## config.mk

```make
export PLATFORM = ihp-sg13g2
export DESIGN_NAME = led_pattern_shifter
export DESIGN_NICKNAME = d
export VERILOG_FILES = /design/src/rtl/led_pattern_shifter.sv
export SDC_FILE = /design/constraint.sdc
export NUM_CORES = 1
export LEC_CHECK = 0
export ABC_AREA = 0
export BUFFER_PORTS_ARGS = -buffer_cell sg13g2_buf_2
export CORE_MARGIN = 20
export CORE_UTILIZATION = 45
export DETAILED_ROUTE_END_ITERATION = 8
export SYNTH_ARGS = -nofsm -noshare
export SYNTH_HDL_FRONTEND = slang
export SYNTH_SLANG_ARGS = --single-unit
export TNS_END_PERCENT = 20
```

## constraint.sdc

```tcl
create_clock -name clk -period 1.62 [get_ports clk]
set_input_delay 0.162 -clock clk [delete_from_list [all_inputs] [get_ports clk]]
set_output_delay 0.162 -clock clk [all_outputs]
set_load 0.02 [all_outputs]
```

## src/rtl/led_pattern_shifter.sv

```systemverilog
`default_nettype none
// ============================================================================
// Module   : led_pattern_shifter
// Brief    : Parametrised LED pattern generator with an integrated step-rate
//            prescaler. Pattern modes are Johnson, ring, bounce and hold, with
//            enable, parallel load and a registered step strobe.
// Options  : define LED_PATTERN_STEP_CNT_EN to add the step_cnt output
//            (steps modulo 2*WIDTH).
// Revision : 1.0 - initial release
// ============================================================================
module led_pattern_shifter #(
  parameter  int WIDTH  = 8,
  parameter  int DIV    = 50000000,
  localparam int CNT_W  = (DIV > 1) ? $clog2(DIV) : 1,
  localparam int STEP_W = $clog2(2 * WIDTH)
) (
  input  logic             clk,
  input  logic             rst_n,
  input  logic             en,
  input  logic             lr,
  input  logic [1:0]       mode,
  input  logic             load,
  input  logic [WIDTH-1:0] load_val,
  output logic [WIDTH-1:0] q,
  output logic             tick
`ifdef LED_PATTERN_STEP_CNT_EN
  ,
  output logic [STEP_W-1:0] step_cnt
`endif
);

  localparam logic [CNT_W-1:0] DIV_LAST   = CNT_W'(DIV - 1);
  localparam logic [1:0]       MODE_JOHN  = 2'b00;
  localparam logic [1:0]       MODE_RING  = 2'b01;
  localparam logic [1:0]       MODE_BOUNCE = 2'b10;
  localparam logic [WIDTH-1:0] SEED       = WIDTH'(1);

  logic [CNT_W-1:0] div_cnt;
  logic             dir;        // bounce direction: 0 = toward MSB, 1 = toward bit 0
  logic             step;
  logic [WIDTH-1:0] q_next;
  logic             dir_next;

  // A step happens on the edge where an enabled prescaler wraps.
  assign step = en && (div_cnt == DIV_LAST);

  // Next pattern value for the current mode, evaluated from the present q.
  always_comb begin
    q_next   = q;
    dir_next = dir;
    case (mode)
      MODE_JOHN: begin
        if (lr) q_next = {~q[0], q[WIDTH-1:1]};
        else    q_next = {q[WIDTH-2:0], ~q[WIDTH-1]};
      end
      MODE_RING: begin
        // An all-zero ring would never light anything, so reseed it.
        if (q == '0)  q_next = SEED;
        else if (lr)  q_next = {q[0], q[WIDTH-1:1]};
        else          q_next = {q[WIDTH-2:0], q[WIDTH-1]};
      end
      MODE_BOUNCE: begin
        // Anything other than a single lit bit restarts the bounce from bit 0.
        if (!$onehot(q)) begin
          q_next   = SEED;
          dir_next = 1'b0;
        end else if (!dir) begin
          if (q[WIDTH-1]) begin
            dir_next = 1'b1;
            q_next   = q >> 1;
          end else begin
            q_next   = q << 1;
          end
        end else begin
          if (q[0]) begin
            dir_next = 1'b0;
            q_next   = q << 1;
          end else begin
            q_next   = q >> 1;
          end
        end
      end
      default: q_next = q;  // hold
    endcase
  end

  // Prescaler, pattern register, bounce direction and step strobe; load wins over a step.
  always_ff @(posedge clk or negedge rst_n) begin
    if (!rst_n) begin
      div_cnt <= '0;
      q       <= '0;
      dir     <= 1'b0;
      tick    <= 1'b0;
    end else if (load) begin
      div_cnt <= '0;
      q       <= load_val;
      dir     <= 1'b0;
      tick    <= 1'b0;
    end else begin
      tick <= step;
      if (en) begin
        if (div_cnt == DIV_LAST) div_cnt <= '0;
        else                     div_cnt <= div_cnt + 1'b1;
      end
      if (step) begin
        q   <= q_next;
        dir <= dir_next;
      end
    end
  end

`ifdef LED_PATTERN_STEP_CNT_EN
  localparam logic [STEP_W-1:0] STEP_LAST = STEP_W'(2 * WIDTH - 1);

  // Step counter modulo 2*WIDTH, cleared by load.
  always_ff @(posedge clk or negedge rst_n) begin
    if (!rst_n) begin
      step_cnt <= '0;
    end else if (load) begin
      step_cnt <= '0;
    end else if (step) begin
      if (step_cnt == STEP_LAST) step_cnt <= '0;
      else                       step_cnt <= step_cnt + 1'b1;
    end
  end
`endif

endmodule
`default_nettype wire

```

After elaboration in Yosys (flattened, before gate mapping)
Index checks and enable logic that the tools add are counted.

$add $sub $neg: 8. Reductions and logical operators: 9. Multiplexer cells: 21. Equality and inequality tests: 4. Bitwise gates (word level): 2.

Operators with widths (number): 2-to-1 mux 26 bit (3); 2-to-1 mux 8 bit (9); adder 26 x 1 -> 26 bit, second input constant (1); equality test 26 bit, second input constant (1); case mux 8 bit (3 select lines) (1); adder 1 x 1 -> 2 bit (4); logical NOT 8 bit (1); 2-to-1 mux 1 bit (8); adder 2 x 2 -> 3 bit (2); nonzero test 2 bit (3); adder 3 x 3 -> 4 bit (1); equality test 4 x 1 -> 1 bit, second input constant (1); AND reduction 2 bit (2); nonzero test 4 bit (1); equality test 2 x 1 -> 1 bit, second input constant (1); equality test 2 bit, second input constant (1); logical NOT 2 bit (1); NOT 1 bit (2); logical AND 1 bit (1).

Output and inout bits: 9. Logic and storage cells: 48. Input bits: 15. Register bits after elaboration: 36.

Depth between registers and ports, before layout
Gate-level depths: netlist of the first run.

Depth after elaboration: 8. Depth in mapped cells: 8. Depth with buffers taken out: 6.

Worst setup path after synthesis of the first run
No wires, ideal clock.

Kind: register to register. Start point: register q[0]. End point: register q[0]. Stages on the path, launching flop included: 9. Setup time: 124 ps. Clock period less this slack: 1343 ps. Required time: 1496 ps. Path buffers: 2. Setup slack: 277 ps. Data arrival time: 1219 ps. Path through: dfrbpq_1 buf_2 xor2_1 xnor2_1 or4_1 nand4_1 buf_2 a221oi_1 or4_1.

Word-level cells in the longest chain between the ends: 8. Elaborated cells between the ends (all ways): 12. Classes of those cells: 3 x add/sub; 1 x eq/ne; 7 x mux; 1 x reduce/logical.

RTL lines: from (decl) (line 24) `output logic [WIDTH-1:0] q,`; from (signal assigned) (line 96) `q <= load_val;`; from (signal assigned) (line 106) `q <= q_next;`; adder 1 x 1 -> 2 bit (not written as such) (line 64) `if (!$onehot(q)) begin`; adder 2 x 2 -> 3 bit (not written as such) (line 64); adder 3 x 3 -> 4 bit (not written as such) (line 64); equality test 4 x 1 -> 1 bit (line 64); 2-to-1 mux 8 bit (line 64); case mux 8 bit (3 select lines) * (line 51) `case (mode)`; 2-to-1 mux 8 bit * (line 105) `if (step) begin`; 2-to-1 mux 8 bit * (line 94) `end else if (load) begin`.

Mark *: on every way between the ends. The rest lies on a longest branch, timed or not. The select of a mux whose other input is x is not followed. A chain may end at the register's enable or synchronous reset.

Final worst setup path of the first run
Start point: register div_cnt[8]. End point: register div_cnt[15].

Word-level cells in the longest chain between the ends: 4. Elaborated cells between the ends (all ways): 5. Classes of those cells: 1 x add/sub; 1 x eq/ne; 3 x mux.

RTL lines: from (decl) (line 38) `logic [CNT_W-1:0] div_cnt;`; from (signal assigned) (line 103) `else div_cnt <= div_cnt + 1'b1;`; adder 26 x 1 -> 26 bit or equality test 26 bit (tied branches) (line 103, 102); 2-to-1 mux 26 bit * (line 102) `if (div_cnt == DIV_LAST) div_cnt <= '0;`; 2-to-1 mux 26 bit * (line 101) `if (en) begin`; 2-to-1 mux 26 bit * (line 94).

Marks and branches as above.

==> metrics.md, run 1 <==
| Metric | Value |
|---|---|
| Status | `complete, no violations` |
| Vias/cell | `6.42` |
| Total wire length | `8260 um` |
| Number of routed nets with antenna violations | `0` |
| Clk root buf | `buf_4` |
| Yosys warnings | `1` |
| Synth cell count leaders | `nor2_1 (39), dfrbpq_1 (36), nand2_1 (30)` |
| DP HPWL | `6440 um` |
| Post-Place Setup Slack | `109 ps` |
| Area contributors post-synth | `dfrbpq_1 (42%), nor2_1 (6.7%), nand4_1 (6.4%), xor2_1 (5.8%), nand2_1 (5.2%)` |
| Die width | `137 um` |
| FP Rows | `24` |
| Initial drt markers | `122` |
| Worst min-delay path startpoint | `load_val[5]` |
| Clk slew on worst S/H paths | `40 ps` |
| Worst min path class | `in2reg` |
| Peak Freq | `0.665 GHz` |
| Mapped Avg Cell Area | `14.6 um2` |
| All-Layer GR Usage | `0.0606` |
| Crit-path cells | `and4_1 > nand4_1 > nor2_1 > nand4_1 > xor2_1 > nor2_1` |
| Post-CTS Repair Setup Buffers | `0` |
| Number of setup violations in the final report | `0` |
| DR WL Metal3 | `3980 um` |
| Clock Skews | `8.28 ps` |
| Cts bufs inserted | `9` |
| CTS max path bufs | `2` |
| Ant diodes | `0` |
| Distinct cells, synth | `31` |
| Worst R2R Setup Slack | `120 ps` |
| Reg2reg start | `div_cnt[8]` |
| Top-count cell post-synth | `nor2_1` |
| Tot Pwr | `1.94 mW` |
| CP bufs+invs | `0` |
| Placed cell area | `4530 um2` |
| Die Y | `137 um` |
| CTS tree | `done` |
| Largest net degree at the start of global routing | `9` |
| Layout cell share with drive strength beyond 1 | `0.120` |
| Port Buffers | `23` |
| Min cycle time layout | `1500 ps` |
| Top cell type's share of synthesized area | `0.418` |
| Post-layout util | `0.536` |
| Register area share after synthesis | `0.418` |
| Vias | `2,189` |
| Worst EP required | `1720 ps` |
| Number of well taps | `0` |
| Hold-fix buffers at CTS | `0` |
| Max incr delay on CP | `280 ps` |
| PwrDens | `413 nW/um2` |
| # nets final | `354` |
| Worst vdd ir | `3.57 mV` |
| DRT Metal2 WL | `4140 um` |
| Antenna violations before repair | `0` |
| Final Hold Viols | `0` |
| Slew @ Worst Pin | `400 ps` |
| WL/cell | `24.2 um` |
| # IOs | `24` |
| H-tree depth | `3` |
| GRT overflow | `0` |
| CTS sink cnt | `36` |
| Post-Layout Inst Area | `4690 um2` |
| Setup CP Type | `reg2reg` |
| Critical path's slowest cell | `nand4_1` |
| Syn nets | `305` |
| CP Capture Type | `flop` |
| First-pass GRT wire length | `13,300 um` |
| Metal4 wire len | `142 um` |
| CP startpoint | `div_cnt[8]` |
| Area leader, netlist | `dfrbpq_1` |
| Final worst-path setup slack | `117 ps` |
| Mapped Area | `4220 um2` |
| Syn Inst Count | `290` |
| Slew Limit Fails | `0` |
| Seq cells post-synth | `36` |
| Starting Density | `0.483` |
| Crit path max fanout | `7` |
| Syn-to-layout area delta | `11.0%` |
| Die Area | `18,700 um2` |
| Setup TNS | `0 ps` |
| Post-synth top flop | `dfrbpq_1` |
| Unrepaired setup endpoints after global routing | `false` |
| Startpoint Class | `flop` |
| Top cell family by delay on the critical path | `simple AND/OR/NAND/NOR gates` |
| Core area | `8750 um2` |
| Worst path arrival time | `1600 ps` |
| Vias in the first global route | `2,238` |
| Total of max-cap violations | `0` |
| Total iterations of the first detailed-routing run | `4` |
| Max-slew headroom | `0.841` |
| Final Cycle Share | `0.928` |
| # DRC | `0` |
| Placer Congestion | `0.476` |
| Static leakage | `265 nW` |
| Fill count | `536` |
| Max-fanout violation count | `0` |
| Clk Latency, worst-skew pair | `230 ps` |
## per-stage QoR
step           hold WS (ps)  instances
5_1_grt                95.7        341
3_3_place_gp            320        328
2_1_floorplan           259        290
4_1_cts                 109        341
6_report                119        341
3_5_place_dp            327        328
## metal layers
metal	vias up	GRT usage	share of wire
Metal1	1160	-	-
Metal2	992	0.139	0.50
Metal3	37	0.107	0.48
Metal4	0	0	0.017
Metal5	-	0	0
## sequential cells by signal, indices dropped and copies added (netlist names)
signal / cells
tick: 1
q: 8
dir: 1
div_cnt: 26
## tightest hold or removal path: stages
cell,delay (ps)
buf_2,60
nor2_1,50
a221oi_1,40
## kinds of logic after synthesis
family / Yosys count / share of synthesized area
buffers and inverters: 29 / 0.0490
and+or+nand+nor: 150 / 0.322
DFF: 36 / 0.418
muxes: 2 / 0.00859
xor gates and xnor gates: 25 / 0.0859
AOI/OAI and AO/OA: 48 / 0.117
## path summary, 6_finish.rpt
path                               endpoint  depth (start not counted)
worst max register to register  div_cnt[15]                          6
worst min register to register  div_cnt[15]                          2
max in group asynchronous       div_cnt[16]                          3
worst max-delay path            div_cnt[15]                          6
min in group asynchronous       div_cnt[19]                          1
worst min-delay path                   q[5]                          3
## cell type report
class / count / area, um2 / share of cell area
inverters: 15 / 81.6 / 0.0174
clock buffers: 9 / 131 / 0.0279
multi-input cells: 225 / 2260 / 0.483
clock inverters: 4 / 21.8 / 0.00464
flip-flops and latches: 36 / 1760 / 0.376
repair buffers: 52 / 428 / 0.0913
## cells in the final DEF, fill, tap and decap left out
cell type  netlist  routed
a21o_1           1       1
a21oi_1         16      16
a21oi_2          1       1
a221oi_1         8       8
a22oi_1          4       4
and2_1           4       4
and3_1           2       2
and4_1           3       3
buf_1            9      24
buf_2            4      28
buf_4            0       9
dfrbpq_1        36      36
inv_1           15      19
mux2_1           2       2
nand2_1         30      30
nand2b_1         4       4
nand3_1         12      12
nand3b_1         1       1
nand4_1         25      25
nor2_1          39      39
nor2_2           1       1
nor2b_1          4       4
nor3_1          11      11
nor4_1           6       5
nor4_2           1       2
o21ai_1         18      18
or2_1            2       2
or3_1            1       1
or4_1            4       4
xnor2_1          8       8
xor2_1          17      17
## power breakdown
group	internal, mW	switching, mW	total [mW]
combinational	0.0938	0.173	0.267
clock	0.211	0.213	0.424
sequential	1.23	0.0197	1.25
total	1.53	0.406	1.94
## repair_timing
| item | 4_1_cts | 5_1_grt |
|---|---|---|
| endpoints found under the hold margin | 0 | 0 |
| gates resized for setup | 0 | 1 |
| setup endpoints to repair | 0 | 4 |
(Power assumes the default switching activity.)
==> inputs of run 2 (changes only) <==
--- a/config.mk
+++ b/config.mk
@@ -5,7 +5,7 @@
 export SDC_FILE = /design/constraint.sdc
 export NUM_CORES = 1
 export LEC_CHECK = 0
-export ABC_AREA = 0
+export ABC_AREA = 1
 export BUFFER_PORTS_ARGS = -buffer_cell sg13g2_buf_2
 export CORE_MARGIN = 20
 export CORE_UTILIZATION = 45
==> metrics.md, run 2 <==
| Metric | Value |
|---|---|
| Worst R2R Setup Slack | `60 ps (was 120 ps)` |
| Max-slew headroom | `0.854 (was 0.841)` |
| Static leakage | `258 nW (was 265 nW)` |
| Hold_ws | `140 ps (was 119 ps)` |
| Worst hold path cell count | `2 (was 3)` |
| Starting Density | `0.476 (was 0.483)` |
| Vias | `2,255 (was 2,189)` |
| Total wire length | `8310 um (was 8260 um)` |
| Synth cell count leaders | `nand2_1 (67), inv_1 (40), dfrbpq_1 (36), nor2_1 (36) (was nor2_1 (39), dfrbpq_1 (36), nand2_1 (30))` |
| Layout cell share with drive strength beyond 1 | `0.160 (was 0.120)` |
| # nets final | `395 (was 354)` |
| Clock share of power | `0.211 (was 0.219)` |
| Worst min path class | `in2reg (unchanged)` |
| PwrDens | `422 nW/um2 (was 413 nW/um2)` |
| Flop pwr share | `0.637 (was 0.644)` |
| Unrepaired setup endpoints after global routing | `true (was false)` |
| DR WL Metal3 | `3980 um (about the same)` |
| Status | `complete, no violations (unchanged)` |
| Switching power total | `0.430 mW (was 0.406 mW)` |
| Register area share after synthesis | `0.430 (was 0.418)` |
| Worst path arrival time | `1660 ps (was 1600 ps)` |
| Worst vdd ir | `2.63 mV (was 3.57 mV)` |
| Switching Share | `0.216 (was 0.209)` |
| Post-Layout Inst Area | `4720 um2 (was 4690 um2)` |
| Top cell type's share of synthesized area | `0.430 (was 0.418)` |
| Final worst-path setup slack | `58.1 ps (was 117 ps)` |
| Number of setup violations in the final report | `0 (unchanged)` |
| Tot Pwr | `1.99 mW (was 1.94 mW)` |
| Int Pwr | `1.56 mW (was 1.53 mW)` |
| Leading cell type in the layout, fill and taps excluded | `nand2_1 (was nor2_1)` |
| Metal4 wire len | `167 um (was 142 um)` |
| Syn nets | `332 (was 305)` |
| CTS max path bufs | `2 (unchanged)` |
| RR Endpoint | `div_cnt[24] (was div_cnt[15])` |
| Setup TNS | `0 ps (unchanged)` |
| Post-layout util | `0.547 (was 0.536)` |
| Gate power share | `0.151 (was 0.138)` |
| Hold-fix buffers at CTS | `0 (unchanged)` |
| Area contributors post-synth | `dfrbpq_1 (43%), nand2_1 (12%), nor2_1 (6.4%), inv_1 (5.3%), nand3_1 (5.1%) (was dfrbpq_1 (42%), nor2_1 (6.7%), nand4_1 (6.4%), xor2_1 (5.8%), nand2_1 (5.2%))` |
| Syn-to-layout area delta | `14.9% (was 11.0%)` |
| Placer Congestion | `0.488 (was 0.476)` |
| Vias/cell | `5.90 (was 6.42)` |
| Slew Limit Fails | `0 (unchanged)` |
| Final Hold Viols | `0 (unchanged)` |
| Hold Crit Endpoint | `div_cnt[2] (was q[5])` |
| FP Rows | `24 (unchanged)` |
| Biggest regs | `div_cnt x26, q x8 (unchanged)` |
| Cts bufs inserted | `9 (unchanged)` |
| Peak Freq | `0.640 GHz (was 0.665 GHz)` |
| Total of max-cap violations | `0 (unchanged)` |
| Ant diodes | `0 (unchanged)` |
| Mapped Area | `4100 um2 (was 4220 um2)` |
| All-Layer GR Usage | `0.0667 (was 0.0606)` |
| Post-synth top flop | `dfrbpq_1 (unchanged)` |
| Slew @ Worst Pin | `367 ps (was 400 ps)` |
| DP HPWL | `6550 um (was 6440 um)` |
| Final Cycle Share | `0.964 (was 0.928)` |
| Seq cells post-synth | `36 (unchanged)` |
| H-tree depth | `3 (unchanged)` |
| Worst min-delay path startpoint | `load (was load_val[5])` |
| Mapped Avg Cell Area | `12.9 um2 (was 14.6 um2)` |
| Largest register FFs | `26 (unchanged)` |
| Min cycle time layout | `1560 ps (was 1500 ps)` |
| # IOs | `24 (unchanged)` |
| Initial drt markers | `103 (was 122)` |
| Number of routed nets with antenna violations | `0 (unchanged)` |
| GRT overflow | `0 (unchanged)` |
| Setup CP Type | `reg2reg (unchanged)` |
| Die Y | `135 um (was 137 um)` |
| Largest net degree at the start of global routing | `9 (unchanged)` |
| Placed cell area | `4450 um2 (was 4530 um2)` |
| Yosys warnings | `1 (unchanged)` |
| CP Capture Type | `flop (unchanged)` |
| Antenna violations before repair | `0 (unchanged)` |
| Reg2reg start | `div_cnt[1] (was div_cnt[8])` |
| Clk root buf | `buf_4 (unchanged)` |
| Placed cells | `359 (was 328)` |
| Post-Place Setup Slack | `3.94 ps (was 109 ps)` |
| Clk Latency, worst-skew pair | `230 ps (about the same)` |
| Clock Skews | `6.61 ps (was 8.28 ps)` |
| Top-count cell post-synth | `nand2_1 (was nor2_1)` |
| WL/cell | `21.7 um (was 24.2 um)` |
| Port Buffers | `23 (unchanged)` |
| Top reg by flops | `div_cnt (unchanged)` |
| First-pass GRT wire length | `13,600 um (was 13,300 um)` |
| Number of well taps | `0 (unchanged)` |
| Vias in the first global route | `2,323 (was 2,238)` |
| Cell count of the worst reg-to-reg path | `13 (was 6)` |
| Core area | `8620 um2 (was 8750 um2)` |
| Max-fanout violation count | `0 (unchanged)` |
| Total iterations of the first detailed-routing run | `4 (unchanged)` |
| Die Area | `18,400 um2 (was 18,700 um2)` |
| Finished Layout Cells | `382 (was 341)` |
| Clk slew on worst S/H paths | `40 ps (about the same)` |
| DRT Metal2 WL | `4160 um (was 4140 um)` |
| Distinct cells, synth | `26 (was 31)` |
| Startpoint Class | `flop (unchanged)` |
| # DRC | `0 (unchanged)` |
| Most frequent cells in the layout | `nand2_1 (64), inv_1 (44), nor2_1 (35) (was nor2_1 (39), dfrbpq_1 (36), nand2_1 (30))` |
| Area leader, netlist | `dfrbpq_1 (unchanged)` |
| Syn Inst Count | `317 (was 290)` |
| Die width | `135 um (was 137 um)` |
| Worst EP required | `1720 ps (about the same)` |
| Crit path max fanout | `4 (was 7)` |
| CTS sink cnt | `36 (unchanged)` |
| CTS tree | `done (unchanged)` |
## run 2: cell count changes in the layout (fill, tap and decap cells not counted), sizes merged, moves of 6 or more
cell | previous run | this run
nand3 | 12 | 23
nor4 | 7 | 1
nand2 | 30 | 72
nor3 | 11 | 17
xor2 | 17 | 0
buf | 61 | 67
nand4 | 25 | 4
inv | 19 | 45
## run 2: power by group through the flow
stage                     clock network [mW]  logic (mW)  registers, mW
after floorplan                            0       0.161           1.29
after global placement                     0       0.292           1.28
after detailed placement                   0       0.293           1.28
after CTS                              0.435       0.294           1.26
after global routing                   0.471       0.340           1.27
final                                  0.420       0.301           1.27
## run 2: cell families after synthesis
| family | after synthesis | synth area share |
|---|---|---|
| and+or+nand+nor | 176 | 0.360 |
| AOI/OAI and AO/OA | 55 | 0.133 |
| buffers and inverters | 47 | 0.0659 |
| DFF | 36 | 0.430 |
| xor gates and xnor gates | 3 | 0.0106 |
## run 2: worst max path at each step
| stage | start | endpoint |
|---|---|---|
| after floorplan | div_cnt[1] | div_cnt[25] |
| after global placement | div_cnt[1] | div_cnt[22] |
| after detailed placement | div_cnt[1] | div_cnt[24] |
| after CTS | div_cnt[1] | div_cnt[24] |
| after global routing | div_cnt[1] | div_cnt[24] |
| final | div_cnt[1] | div_cnt[24] |
## run 2: per-layer routing
layer / GRT usage / part of all wire
Metal4: 0 / 0.020
Metal3: 0.116 / 0.48
Metal5: 0 / 0
Metal2: 0.155 / 0.50
## run 2: critical path: stages, from the launching register on
cell,delay (ps)
dfrbpq_2,200
nand2_2,60
nor2_2,100
nand2_2,70
nor2_2,80
nand3_1,150
nor3_2,130
nand3_1,120
buf_2,120
nor2_2,70
nand2_2,60
nor3_2,120
a21oi_1,90
nor2_1,80
## run 2: cell type report
| class | count | area [um2] |
|---|---|---|
| inverters | 41 | 225 |
| clock inverters | 4 | 21.8 |
| multi-input cells | 234 | 2100 |
| fillers | 509 | 3910 |
| repair buffers | 58 | 472 |
| flip-flops and latches | 36 | 1770 |
| clock buffers | 9 | 131 |
## run 2: what timing repair did
action                     in CTS  in global routing
gates resized for setup         0                 11
setup endpoints to repair       1                 19
setup buffers                   1                  9
pin swaps                       1                  9
